## src/rtl/uart_pkg.sv

```systemverilog
// Shared UART definitions: receive FIFO sizing, entry layout and status-register bit positions.
package uart_pkg;

    localparam int UART_RX_FIFO_DEPTH = 16;

    // One receive FIFO slot: the byte plus the framing/stop error seen with it.
    typedef struct packed {
        logic       err;
        logic [7:0] data;
    } uart_rx_fifo_entry_t;

    localparam int SR_RXNE_BIT  = 0;
    localparam int SR_RXOVR_BIT = 5;
    localparam int SR_RXTHR_BIT = 6;

endpackage

```

## src/rtl/uart_rx_fifo.sv

```systemverilog
// Receive FIFO behind the UART receiver: show-ahead head entry, level/threshold flags
// and a sticky overrun bit for bytes dropped while full.
module uart_rx_fifo
    import uart_pkg::*;
#(
    parameter int  DEPTH  = UART_RX_FIFO_DEPTH,
    parameter int  DATA_W = 8,
    localparam int LVL_W  = $clog2(DEPTH + 1)
) (
    input  logic              clk,
    input  logic              rst,
    input  logic              flush,
    input  logic              push,
    input  logic [DATA_W-1:0] push_data,
    input  logic              push_err,
    input  logic              pop,
    output logic [DATA_W-1:0] head_data,
    output logic              head_err,
    output logic              empty,
    output logic              full,
    output logic [LVL_W-1:0]  level,
    input  logic [LVL_W-1:0]  threshold,
    output logic              thr_reached,
    output logic              overrun,
    input  logic              ovr_clr
);

    localparam int PTR_W = $clog2(DEPTH);

    typedef struct packed {
        logic              err;
        logic [DATA_W-1:0] data;
    } entry_t;

    entry_t           mem [DEPTH];
    entry_t           head;
    logic [PTR_W-1:0] wr_ptr;
    logic [PTR_W-1:0] rd_ptr;
    logic [LVL_W-1:0] level_q;
    logic             overrun_q;
    logic             push_ok;
    logic             pop_ok;
    logic             drop;

    // A pop on a full FIFO frees the slot the same-cycle push lands in.
    always_comb begin
        push_ok = 1'b0;
        pop_ok  = 1'b0;
        drop    = 1'b0;
        if (!flush) begin
            pop_ok  = pop && !empty;
            push_ok = push && (!full || pop);
            drop    = push && full && !pop;
        end
    end

    always_ff @(posedge clk) begin
        if (rst) begin
            wr_ptr    <= '0;
            rd_ptr    <= '0;
            level_q   <= '0;
            overrun_q <= 1'b0;
        end else begin
            if (flush) begin
                wr_ptr  <= '0;
                rd_ptr  <= '0;
                level_q <= '0;
            end else begin
                if (push_ok) wr_ptr <= wr_ptr + 1'b1;
                if (pop_ok)  rd_ptr <= rd_ptr + 1'b1;
                case ({push_ok, pop_ok})
                    2'b10:   level_q <= level_q + 1'b1;
                    2'b01:   level_q <= level_q - 1'b1;
                    default: level_q <= level_q;
                endcase
            end
            // A drop in the same cycle as ovr_clr must not be lost, so set beats clear.
            if (drop)         overrun_q <= 1'b1;
            else if (ovr_clr) overrun_q <= 1'b0;
        end
    end

    // NOTE: the storage array is deliberately left out of reset; empty masks stale slots.
    always_ff @(posedge clk) begin
        if (!rst && push_ok) mem[wr_ptr] <= entry_t'{err: push_err, data: push_data};
    end

    always_comb begin
        empty       = (level_q == '0);
        full        = (level_q == LVL_W'(DEPTH));
        level       = level_q;
        overrun     = overrun_q;
        thr_reached = (threshold != '0) && (level_q >= threshold);
        head        = empty ? '0 : mem[rd_ptr];
        head_data   = head.data;
        head_err    = head.err;
    end

endmodule

```

## config.mk

```make
export PLATFORM = asap7
export DESIGN_NAME = uart_rx_fifo
export DESIGN_NICKNAME = d
export VERILOG_FILES = /design/src/rtl/uart_pkg.sv /design/src/rtl/uart_rx_fifo.sv
export SDC_FILE = /design/constraint.sdc
export NUM_CORES = 1
export LEC_CHECK = 0
export ABC_AREA = 1
export BUFFER_PORTS_ARGS = -buffer_cell BUFx2_ASAP7_75t_R
export CELL_PAD_IN_SITES_DETAIL_PLACEMENT = 1
export CELL_PAD_IN_SITES_GLOBAL_PLACEMENT = 2
export CORE_MARGIN = 2
export CORE_UTILIZATION = 40
export CORNER = TC
export CTS_CLUSTER_DIAMETER = 40
export DETAILED_ROUTE_END_ITERATION = 7
export HOLD_SLACK_MARGIN = 6.0
export PLACE_DENSITY = 0.77
export SYNTH_ARGS = -nofsm -noshare
export SYNTH_HDL_FRONTEND = slang
export SYNTH_SLANG_ARGS = --single-unit
```

## constraint.sdc

```tcl
# times in ps, capacitances in fF
create_clock -name clk -period 510 [get_ports clk]
set_clock_uncertainty 5 [all_clocks]
set_input_delay 102 -clock clk [delete_from_list [all_inputs] [get_ports clk]]
set_output_delay 102 -clock clk [all_outputs]
set_load 5 [all_outputs]
```

Word-level counts from Yosys, hierarchy flattened
Memories as Yosys holds them, arrays and structs flattened. A register that Yosys moved wholly into a read port is not among the register bits.
Index checks and enable logic that the tools add are counted.
{"block": "totals", "in_bits": 20, "n_memories": 1, "word_cells": 40, "out_inout_bits": 18, "latch_bits": 0, "mem_bits_rw": 144, "reg_bits": 14, "rom_bits": 0}
{"block": "classes", "shift": 0, "n_bitwise": 0, "reduce_logical": 16, "muxes": 11, "n_eq_ne": 3, "add_sub_neg": 4, "n_lt_le_gt_ge": 1, "mul": 0, "div_mod_pow": 0}
{"name": "mem", "depth": 16, "width": 9, "read_ports": 1, "rd_clocked_by_memory_dff": 1, "wr": 1, "line_no": "uart_rx_fifo.sv:35", "text": "entry_t mem [DEPTH];"}
{"cell": "5-bit case mux with 2 select lines", "n": 1}
{"cell": "9-bit two-way mux", "n": 1}
{"cell": "4-bit by 1-bit adder with 4-bit output (second input constant)", "n": 2}
{"cell": "4-bit two-way mux", "n": 2}
{"cell": "1-bit two-way mux", "n": 7}
{"cell": "1-bit logical AND", "n": 6}
{"cell": "5-bit by 1-bit adder with 5-bit output (second input constant)", "n": 1}
{"cell": "5-bit equality test (second input constant)", "n": 1}
{"cell": "5-bit greater-or-equal comparator", "n": 1}
{"cell": "5-bit logical NOT", "n": 1}
{"cell": "5-bit nonzero test", "n": 1}
{"cell": "5-bit by 1-bit subtractor with 5-bit output (second input constant)", "n": 1}
{"cell": "1-bit logical NOT", "n": 4}
{"cell": "2-bit nonzero test", "n": 2}
{"cell": "2-bit by 1-bit equality test with 1-bit output (second input constant)", "n": 1}
{"cell": "2-bit equality test (second input constant)", "n": 1}
{"cell": "2-bit OR reduction", "n": 1}
{"cell": "1-bit logical OR", "n": 1}

Depth between registers and ports, before layout
Gate-level depths: netlist of run 1.
{"block": "logic_depth", "depth_word": 8, "ltp_mapped": 12, "ltp_nobuf": 12}

Worst setup path before layout of run 1
OpenSTA, ideal clock, no wires.
{"block": "synth_path", "path_type": "reg-to-reg", "from": "reg level_q[3] (netlist: level[3])", "to": "reg level_q[3] (netlist: level[3])", "n_path_buf": 0, "t_arrival_ps": 369.5, "synth_period_minus_slack_ps": 394.8, "required_time_ps": 484.7, "path_slack_ps": 115.2, "stages_incl_launch_ff": 11, "setup_ps": 20.3, "cell_sequence": "DFFHQNx1 NAND2x2 NOR3x2 AOI21x1 NOR2x1 FAx1 INVx1 FAx1 XNOR2x2 OA21x2 NOR2x1"}
{"block": "synth_between", "elab_chain_len": 7, "word_cells_on_any_way": 15, "cone_classes": "add/sub: 2; eq/ne: 3; mux: 3; reduce/logical: 7"}
{"element": "start: declaration", "line_no": "uart_rx_fifo.sv:39", "text": "logic [LVL_W-1:0] level_q;"}
{"element": "start signal: assignment", "line_no": "uart_rx_fifo.sv:72", "text": "2'b10: level_q <= level_q + 1'b1;"}
{"element": "start signal: assignment", "line_no": "uart_rx_fifo.sv:73", "text": "2'b01: level_q <= level_q - 1'b1;"}
{"element": "start signal: assignment", "line_no": "uart_rx_fifo.sv:74", "text": "default: level_q <= level_q;"}
{"element": "5-bit equality test (*)", "line_no": "uart_rx_fifo.sv:90", "text": "full = (level_q == LVL_W'(DEPTH));"}
{"element": "named net full", "line_no": "uart_rx_fifo.sv:20", "text": "output logic full,"}
{"element": "1-bit logical NOT (*)", "line_no": "uart_rx_fifo.sv:52", "text": "push_ok = push && (!full || pop);"}
{"element": "1-bit logical OR (*)", "line_no": "uart_rx_fifo.sv:52"}
{"element": "1-bit logical AND (*)", "line_no": "uart_rx_fifo.sv:52"}
{"element": "1-bit two-way mux (*)", "line_no": "uart_rx_fifo.sv:50", "text": "if (!flush) begin"}
{"element": "2-bit by 1-bit equality test with 1-bit output or 2-bit equality test (tied branches)", "line_no": "uart_rx_fifo.sv:71", "text": "case ({push_ok, pop_ok})"}
{"element": "5-bit case mux with 2 select lines or 2-bit nonzero test (tied branches)"}
Mark *: on every way through the listed nets, which the timed path passes. The rest lies on a longest branch.
A chain may end at the register's enable or synchronous reset.

==> results.txt, run 1 <==
crit path DAT -> 377 ps
sequential power share -> 0.426
cell count after synthesis -> 1133
Logic pwr share -> 0.104
Yosys warning count -> 1
dpl cells -> 1226
Core Region -> 381 um2
first-pass GRT wire length -> 4550 um
Int Pwr -> 729 uW
number of antenna diodes -> 0
post_cts resized -> 0
reg-to-reg endpoint -> level[3]
status -> complete, no violations
Slew @ Worst Pin -> 181 ps
routed length per instance -> 2.29 um
Tot Pwr -> 945 uW
Psw -> 216 uW
vias in the first global route -> 8950
Synth Area per Inst -> 0.136 um2
reg2reg path depth -> 12
worst path required time -> 403 ps
drt first pass iters -> 3
clock insertion delay at the later pin of the skew report -> 87 ps
Post-CTS Setup Inserts -> 0
Hold Path Stages -> 3
final period utilization -> 0.949
CTS sink cnt -> 162
GP Congestion -> 0.526
PD cells -> 5940 mW/mm2
CTS root buf -> BUFx4
Pins Over Slew Limit -> 0
total negative setup slack -> 0 ps
chip width -> 23.7 um
startpoint types -> flip-flop
crit-path most repeated cell -> OAI21x1
sequential area share after synthesis -> 0.305
vias per cell -> 7.22
1st-iter DRT viols -> 229
# DRC -> 0
CTS Hold Bufs -> 0
final wirelength -> 2880 um
Hold Fails Final Rpt -> 0
Synth cell types -> 32
Max clock buf depth -> 2
RSZ-0062 raised after global routing -> false
I/O Buffers -> 37
worst-path cell chain -> INVx3 -> BUFx6f -> OAI21x1 -> AO21x1 -> AND3x1 -> OAI21x1 -> AOI21x1 -> BUFx2
Final ANT Viol Nets -> 0
Layout area overhead -> 2.88%
post-route insts no fill -> 1257
Cell Area, Placed -> 152 um2
CP Capture Type -> output port
die area -> 560 um2
Clk pwr share -> 0.470
WP buf/inv -> 3
fin area -> 159 um2
cell taking the most area after synthesis -> DFFHQNx1
Sw Ratio -> 0.228
Final setup viols -> 0
Final nets -> 1123
CP max stage delay -> 61 ps
hold_sp -> ovr_clr
f_max -> 2070 MHz
Vias -> 9081
Core Rows -> 72
IO Pins -> 38
total track usage -> 0.0632
commonest non-fill, non-tap cells in the layout -> DFFHQNx1 (161), AO21x1 (148), INVx1 (136), AOI21x1 (121), NOR2x2 (102)
commonest non-fill, non-tap cell in the layout -> DFFHQNx1
hold crit path type -> input port to flip-flop
Setup WS post-layout -> 26.1 ps
Hold Path Sink -> overrun
top post-synthesis cells by area -> DFFHQNx1 (31%), AND3x4 (12%), NOR2x2 (9.6%), AOI21x1 (9.1%), AO21x1 (8.4%)
pre-CTS setup slack -> 74.9 ps
VDD IR max -> 0.00216 V
Slew headroom -> 0.433
Leak -> 162 nW
Starting Density -> 0.406
max-cap viol count -> 0
CTS tree -> built
minimum clock period -> 484 ps
reg-to-reg slack, setup -> 97 ps
syn_nets -> 1155
layout cell share with drive strength beyond 1 -> 0.283
critical path class -> flip-flop to output port
synthesized area -> 155 um2
clk slew on worst S/H paths -> 18 ps
DP HPWL -> 1780 um
worst r2r src -> level[3]
Die Span Y -> 23.7 um
Top Family by Delay on Critical Path -> buffers and inverters
H-tree depth -> 4
Num CTS Buffers -> 17
GRT overflow -> 0
largest net degree at the start of global routing -> 73
peak fanout along the critical path -> 29
share of the synthesized area in the top cell type -> 0.305
register bit total from synthesis -> 162
Slowest-stage cell, CP -> DFFHQNx1
worst reg2reg max path, stage by stage (launching register included):
cell and delay (ps):
DFFHQNx1 78, NAND2x2 26, NOR2x1 25, AOI21x1 24
INVx1 39, NOR2x1 37, FAx1 30, INVx1 26
FAx1 30, XNOR2x2 43, NAND2x1 14, OA21x2 23
NOR2x1 10
cell usage after synthesis (all sizes together):
master and count:
NAND3 38, NOR3 1, NOR2 128, OAI22 1
XOR2 2, FA 2, OR5 1, OAI21 58
OA211 1, AOI21 121, DFFHQN 162, AO21 148
OA21 4, AND2 7, AOI221 1, OA22 1
INV 137, AND3 156, OR3 2, BUF 110
XNOR2 1, AO22 1, NAND2 50
routing by layer:
layer / GRT usage / wire [um] / part of all wire / vias to the layer above
M6: 0 / 0 / 0 / 0
M3: 0.132 / 1440 / 0.50 / 194
M2: 0.143 / 1240 / 0.43 / 5206
M4: 0.0180 / 140 / 0.049 / 46
M5: 0.0126 / 55 / 0.019 / 0
M1: - / - / - / 3635
M7: 0 / 0 / 0 / -
area by class of cell:
cell class,instances,area [um2]
Timing Repair Buffer,59,5.38
Tap cell,144,4.20
Fill cell,2251,222
Clock buffer,31,7.10
Multi-Input combinational cell,724,89.1
Inverter,137,6.02
Sequential cell,162,47.3
metrics by stage:
step            util  hold slack (ps)
2_1_floorplan      -             58.8
3_3_place_gp   0.399             60.2
3_5_place_dp   0.399             60.8
4_1_cts        0.417             33.3
5_1_grt        0.417             31.4
6_report       0.417             37.7
how the worst max path moves through the flow:
stage	from	endpoint	slack (ps)	cells past startpoint
2_1_floorplan	level[3]	level[3]	115	10
3_3_place_gp	flush	level[3]	78	12
3_5_place_dp	flush	level[3]	75	12
4_1_cts	flip-flop	head_data[0]	22	8
5_1_grt	flip-flop	head_data[0]	5	8
6_report	flip-flop	head_data[0]	26	8
sequential cells by signal (all words and copies together) (netlist names), named ones only:
register and count:
wr_ptr 4, mem 144, overrun 1, level 5
rd_ptr 4
cells by family (layout without fill, tap and decap cells):
logic type	Yosys count	count (layout)	share of synthesized area
AO/OA/AOI/OAI	336	336	0.226
XOR/XNOR	3	3	0.00311
adder cells (fa/ha/maj)	2	2	0.00264
buffers and inverters	247	227	0.118
flip-flops	162	162	0.305
AND/OR/NAND/NOR	383	383	0.344
power by group through the flow:
stage / Clock (mW) / Sequential (mW) / Combinational, mW
after floorplan: 0 / 0.415 / 0.0872
after detailed placement: 0 / 0.416 / 0.0999
after global placement: 0 / 0.415 / 0.0993
final: 0.444 / 0.403 / 0.0985
after global routing: 0.461 / 0.402 / 0.105
after CTS: 0.449 / 0.403 / 0.100
(Power assumes the default switching activity.)
==> run 2, diff against run 1 <==
Settings changed: CTS_CLUSTER_SIZE set to 16, RECOVER_POWER set to 25.
==> run 2 against run 1 <==
Critical path depth is the same. Maximum frequency is essentially flat. Cell count is the same. Highest routed layer unchanged. Critical path type unchanged. First-iteration DRC count shrank 14%.
==> results.txt, run 2 (same netlist as run 1, synthesis figures left out) <==
max FFs per register -> 144 (unchanged)
Final ANT Viol Nets -> 0 (unchanged)
Sw Ratio -> 0.228 (about the same)
pre-CTS setup slack -> 74.9 ps (unchanged)
Leak -> 160 nW (was 162 nW)
clk slew on worst S/H paths -> 18 ps (about the same)
1st-iter DRT viols -> 198 (was 229)
total negative setup slack -> 0 ps (unchanged)
WP buf/inv -> 3 (unchanged)
Clk pwr share -> 0.470 (about the same)
status -> complete, no violations (unchanged)
crit-path most repeated cell -> OAI21x1 (unchanged)
layout cell share with drive strength beyond 1 -> 0.277 (was 0.283)
Slew headroom -> 0.0922 (was 0.433)
Top Family by Delay on Critical Path -> buffers and inverters (unchanged)
CP Capture Type -> output port (unchanged)
largest net degree at the start of global routing -> 73 (unchanged)
crit path DAT -> 377 ps (about the same)
# DRC -> 0 (unchanged)
vias per cell -> 7.27 (was 7.22)
Max clock buf depth -> 2 (unchanged)
DP HPWL -> 1780 um (unchanged)
Psw -> 215 uW (was 216 uW)
Slowest-stage cell, CP -> DFFHQNx1 (unchanged)
vias in the first global route -> 8950 (unchanged)
RSZ-0062 raised after global routing -> false (unchanged)
CTS tree -> built (unchanged)
final period utilization -> 0.948 (was 0.949)
Starting Density -> 0.406 (unchanged)
Pins Over Slew Limit -> 0 (unchanged)
hold crit path type -> input port to flip-flop (unchanged)
Logic pwr share -> 0.104 (about the same)
IO Pins -> 38 (unchanged)
M2 usage -> 0.143 (unchanged)
post_cts resized -> 0 (unchanged)
max-cap viol count -> 0 (unchanged)
sequential power share -> 0.426 (about the same)
PD cells -> 5970 mW/mm2 (was 5940 mW/mm2)
Slew @ Worst Pin -> 290 ps (was 181 ps)
VDD IR max -> 0.00216 V (about the same)
CTS root buf -> BUFx4 (unchanged)
Cell Area, Placed -> 152 um2 (unchanged)
worst path required time -> 403 ps (about the same)
H-tree depth -> 4 (unchanged)
total track usage -> 0.0632 (unchanged)
Hold Fails Final Rpt -> 0 (unchanged)
Core Rows -> 72 (unchanged)
Final nets -> 1123 (unchanged)
die area -> 560 um2 (unchanged)
gr busiest metal -> M2 (unchanged)
f_max -> 2070 MHz (about the same)
CTS Hold Bufs -> 0 (unchanged)
CTS sink cnt -> 162 (unchanged)
Num CTS Buffers -> 17 (unchanged)
Final setup viols -> 0 (unchanged)
minimum clock period -> 484 ps (about the same)
Post-CTS Setup Inserts -> 0 (unchanged)
Top reg by flops -> mem (unchanged)
drt first pass iters -> 4 (was 3)
Die Span Y -> 23.7 um (unchanged)
Vias -> 9133 (was 9081)
Setup WS post-layout -> 26.5 ps (was 26.1 ps)
I/O Buffers -> 37 (unchanged)
post-route insts no fill -> 1257 (unchanged)
dpl cells -> 1226 (unchanged)
worst-path cell chain -> INVx3 -> BUFx6f -> OAI21x1 -> AO21x1 -> AND3x1 -> OAI21x1 -> AOI21x1 -> BUFx2 (unchanged)
final wirelength -> 2880 um (about the same)
GP Congestion -> 0.526 (unchanged)
number of antenna diodes -> 0 (unchanged)
M3 Usage GRT -> 0.132 (unchanged)
fillers -> 2255 (was 2251)
fin area -> 158 um2 (was 159 um2)
GRT overflow -> 0 (unchanged)
clock insertion delay at the later pin of the skew report -> 87 ps (about the same)
routed length per instance -> 2.29 um (about the same)
chip width -> 23.7 um (unchanged)
first-pass GRT wire length -> 4550 um (unchanged)
WHS -> 37.9 ps (was 37.7 ps)
Core Region -> 381 um2 (unchanged)
commonest non-fill, non-tap cell in the layout -> DFFHQNx1 (unchanged)
Int Pwr -> 729 uW (about the same)
commonest non-fill, non-tap cells in the layout -> DFFHQNx1 (161), AO21x1 (148), INVx1 (136), AOI21x1 (121), NOR2x2 (102) (unchanged)
peak fanout along the critical path -> 29 (unchanged)
startpoint types -> flip-flop (unchanged)
M4 Usage GRT -> 0.0180 (unchanged)
CP max stage delay -> 61 ps (about the same)
Layout area overhead -> 2.20% (was 2.88%)
critical path class -> flip-flop to output port (unchanged)
## run 2: cell count changes in the layout (fill, tap and decap cells not counted)
| cell | delta |
|---|---|
| AND3x1 | +6 |
| AND3x4 | -6 |
| BUFx10 | -1 |
| BUFx2 | +4 |
| BUFx3 | -1 |
| BUFx6f | -2 |
| NAND2x1 | +1 |
| NAND2x2 | -1 |
## run 2: power by group through the flow
stage | Combinational, mW | Clock [mW] | Sequential (mW)
floorplan | 0.0872 | 0 | 0.415
global placement | 0.0993 | 0 | 0.415
detailed placement | 0.0999 | 0 | 0.416
CTS | 0.100 | 0.449 | 0.403
global route | 0.104 | 0.461 | 0.402
finish | 0.0982 | 0.443 | 0.403
## run 2: path summary, 6_finish.rpt
check	endpoint	start	cells past startpoint	slack [ps]
min	overrun	ovr_clr	3	38
min reg2reg	mem[7][0]	mem[7][0]	3	61
max reg2reg	mem[9][5]	level[3]	8	32
max	head_data[0]	flip-flop	8	26
## run 2: metal layers
metal,routed length [um],vias up,share of wire
M7,0,-,0
M6,0,0,0
M5,53,0,0.018
M4,154,46,0.053
M3,1450,236,0.50
M2,1230,5215,0.43
M1,-,3636,-
## run 2: final cells by class
| class | instances | area, um2 | share of cell area |
|---|---|---|---|
| clock buffers | 31 | 7.10 | 0.0449 |
| repair buffers | 59 | 5.09 | 0.0322 |
| well taps | 144 | 4.20 | 0.0266 |
| multi-input cells | 724 | 88.4 | 0.559 |
| flip-flops and latches | 162 | 47.3 | 0.299 |
| inverters | 137 | 6.02 | 0.0381 |
## run 2: stage by stage
stage               utilization  total power [mW]
detailed placement        0.399             0.515
floorplan                     -             0.502
finish                    0.415             0.944
global route              0.415             0.967
CTS                       0.417             0.951
global placement          0.399             0.515
## run 2: worst reg2reg max path: stages, from the launching register on
cell and delay [ps]:
DFFHQNx1 72, NAND2x1 42, NOR3x2 24, AOI21x1 23, BUFx2 37, AND3x1 37
BUFx2 118, AND3x2 101, NOR2x2 11
==> run 3, diff against run 2 <==
Settings changed: CORE_UTILIZATION 40 to 39, PLACE_DENSITY 0.77 to 0.78.
Clock period 510 ps to 430 ps, I/O delays scaled along.
==> run 3 against run 2 <==
Sequential cell count is the same. The run now ends with negative setup slack unresolved. Design area grew 2.2%. Power grew 13%. Via count grew 2.2%. Global-route usage is essentially flat. Hold slack lost 15 ps. Non-clock buffer count grew 22. Setup slack lost 36 ps. Count of clock-buffer cells in the layout shrank 1. First-iteration DRC count grew 6.6%.
==> results.txt, run 3 (same netlist as run 1, synthesis figures left out) <==
IO Pins -> 38 (unchanged)
Hold Fails Final Rpt -> 0 (unchanged)
violated checks -> negative setup slack
# DRC -> 0 (unchanged)
total track usage -> 0.0633 (was 0.0632)
Leak -> 171 nW (was 160 nW)
Final setup viols -> 12 (was 0)
crit path DAT -> 349 ps (was 377 ps)
reg2reg path depth -> 8 (unchanged)
routed length per instance -> 2.36 um (was 2.29 um)
minimum clock period -> 440 ps
Setup WS post-layout -> -9.89 ps (was 26.5 ps)
vias per cell -> 7.28 (was 7.27)
CTS tree -> built (unchanged)
max-cap viol count -> 0 (unchanged)
commonest non-fill, non-tap cell in the layout -> DFFHQNx1 (unchanged)
Slew @ Worst Pin -> 231 ps (was 290 ps)
RSZ-0062 raised after global routing -> true (was false)
f_max -> 2270 MHz
Core Region -> 391 um2 (was 381 um2)
I/O Buffers -> 37 (unchanged)
Slowest-stage cell, CP -> DFFHQNx2 (was DFFHQNx1)
critical path class -> flip-flop to output port (unchanged)
Max clock buf depth -> 2 (unchanged)
reg-to-reg slack, setup -> -4 ps (was 32 ps)
status -> complete, but fails checks (was complete, no violations)
chip width -> 23.9 um (was 23.7 um)
dpl cells -> 1239 (was 1226)
PD cells -> 6640 mW/mm2 (was 5970 mW/mm2)
peak fanout along the critical path -> 23 (was 29)
worst path required time -> 339 ps (was 403 ps)
first-pass GRT wire length -> 4610 um (was 4550 um)
die area -> 572 um2 (was 560 um2)
largest net degree at the start of global routing -> 73 (unchanged)
clock insertion delay at the later pin of the skew report -> 87 ps (about the same)
reg-to-reg endpoint -> mem[9][4] (was mem[9][5])
Starting Density -> 0.396 (was 0.406)
DP HPWL -> 1890 um (was 1780 um)
total negative setup slack -> -55.7 ps (was 0 ps)
Layout area overhead -> 4.40% (was 2.20%)
GRT overflow -> 0 (unchanged)
CP max stage delay -> 77 ps (was 61 ps)
CTS sink cnt -> 162 (unchanged)
Die Span Y -> 23.9 um (was 23.7 um)
VDD IR max -> 0.00288 V (was 0.00216 V)
startpoint types -> flip-flop (unchanged)
1st-iter DRT viols -> 211 (was 198)
Slew headroom -> 0.278 (was 0.0922)
hold_sp -> ovr_clr (unchanged)
final period utilization -> 1.02
drt first pass iters -> 4 (unchanged)
Num CTS Buffers -> 17 (unchanged)
CTS root buf -> BUFx4 (unchanged)
worst-path cell chain -> INVx3 -> BUFx10 -> AO21x1 -> AND3x1 -> OAI21x1 -> AOI21x1 -> BUFx3 (was INVx3 -> BUFx6f -> OAI21x1 -> AO21x1 -> AND3x1 -> OAI21x1 -> AOI21x1 -> BUFx2)
Hold Path Stages -> 3 (unchanged)
hold crit path type -> input port to flip-flop (unchanged)
vias in the first global route -> 8963 (was 8950)
Top reg by flops -> mem (unchanged)
Final nets -> 1146 (was 1123)
clk slew on worst S/H paths -> 16 ps (was 18 ps)
Pins Over Slew Limit -> 0 (unchanged)
CTS Hold Bufs -> 0 (unchanged)
max FFs per register -> 144 (unchanged)
final wirelength -> 3030 um (was 2880 um)
CP Capture Type -> output port (unchanged)
Vias -> 9338 (was 9133)
worst r2r src -> level[3] (unchanged)
Final ANT Viol Nets -> 0 (unchanged)
Hold Path Sink -> overrun (unchanged)
post-route insts no fill -> 1283 (was 1257)
Core Rows -> 73 (was 72)
H-tree depth -> 4 (unchanged)
GP Congestion -> 0.530 (was 0.526)
number of antenna diodes -> 0 (unchanged)
layout cell share with drive strength beyond 1 -> 0.290 (was 0.277)
commonest non-fill, non-tap cells in the layout -> DFFHQNx1 (160), AO21x1 (148), INVx1 (136), AOI21x1 (121), NOR2x2 (102) (was DFFHQNx1 (161), AO21x1 (148), INVx1 (136), AOI21x1 (121), NOR2x2 (102))
fillers -> 2273 (was 2255)
## run 3: worst max-delay path by stage
stage                         to  depth (start not counted)  slack (ps)
floorplan               level[3]                         10          35
global placement        level[3]                         12          41
detailed placement      level[3]                         12          38
CTS                 head_data[6]                          8         -10
global route        head_data[6]                          7         -26
finish              head_data[6]                          7         -10
## run 3: timing repair
action	CTS	global route
endpoints found under the setup margin	9	9
resized for setup	23	12
pin swaps	0	2
setup buffers	5	1
cloned	0	6
## run 3: cell type report
class | instances | area [um2] | share of cell area
Clock inverter | 2 | 0.146 | 0.000903
Multi-Input combinational cell | 724 | 88.1 | 0.545
Tap cell | 146 | 4.26 | 0.0264
Clock buffer | 30 | 6.15 | 0.0381
Timing Repair Buffer | 81 | 9.43 | 0.0584
Timing Repair inverter | 1 | 0.0729 | 0.000452
Inverter | 137 | 6.04 | 0.0374
Sequential cell | 162 | 47.3 | 0.293
## run 3: metrics by stage
| stage | power, mW | area (um2) | hold slack, ps | worst slack (ps) | util |
|---|---|---|---|---|---|
| 2_1_floorplan | 0.595 | 155 | 58.8 | 35.2 | - |
| 3_3_place_gp | 0.610 | 154 | 60.0 | 41.4 | 0.394 |
| 3_5_place_dp | 0.611 | 154 | 61.2 | 37.5 | 0.394 |
| 4_1_cts | 1.08 | 162 | 18.4 | -9.90 | 0.414 |
| 5_1_grt | 1.10 | 161 | 16.3 | -26.2 | 0.413 |
| 6_report | 1.07 | 161 | 22.7 | -9.89 | 0.413 |
## run 3: critical path, delay by kind of cell, from the launching register on
family	cells	cell delay (ps)
AND/OR/NAND/NOR	1	28
AO/OA/AOI/OAI	3	60
flip-flops	1	77
buffers and inverters	3	88
## run 3: metal layers
metal,track usage,routed length (um),up-vias,part of all wire
M7,0,0,-,0
M6,0,0,0,0
M1,-,-,3682,-
M5,0.0133,70,0,0.023
M3,0.129,1490,251,0.49
M4,0.0181,166,44,0.055
M2,0.146,1300,5361,0.43
## run 3: where the power goes
group          leakage [nW]  internal, mW  switching (mW)
Clock                  9.31         0.296           0.177
Combinational           126        0.0492          0.0714
Sequential             35.6         0.470         0.00775
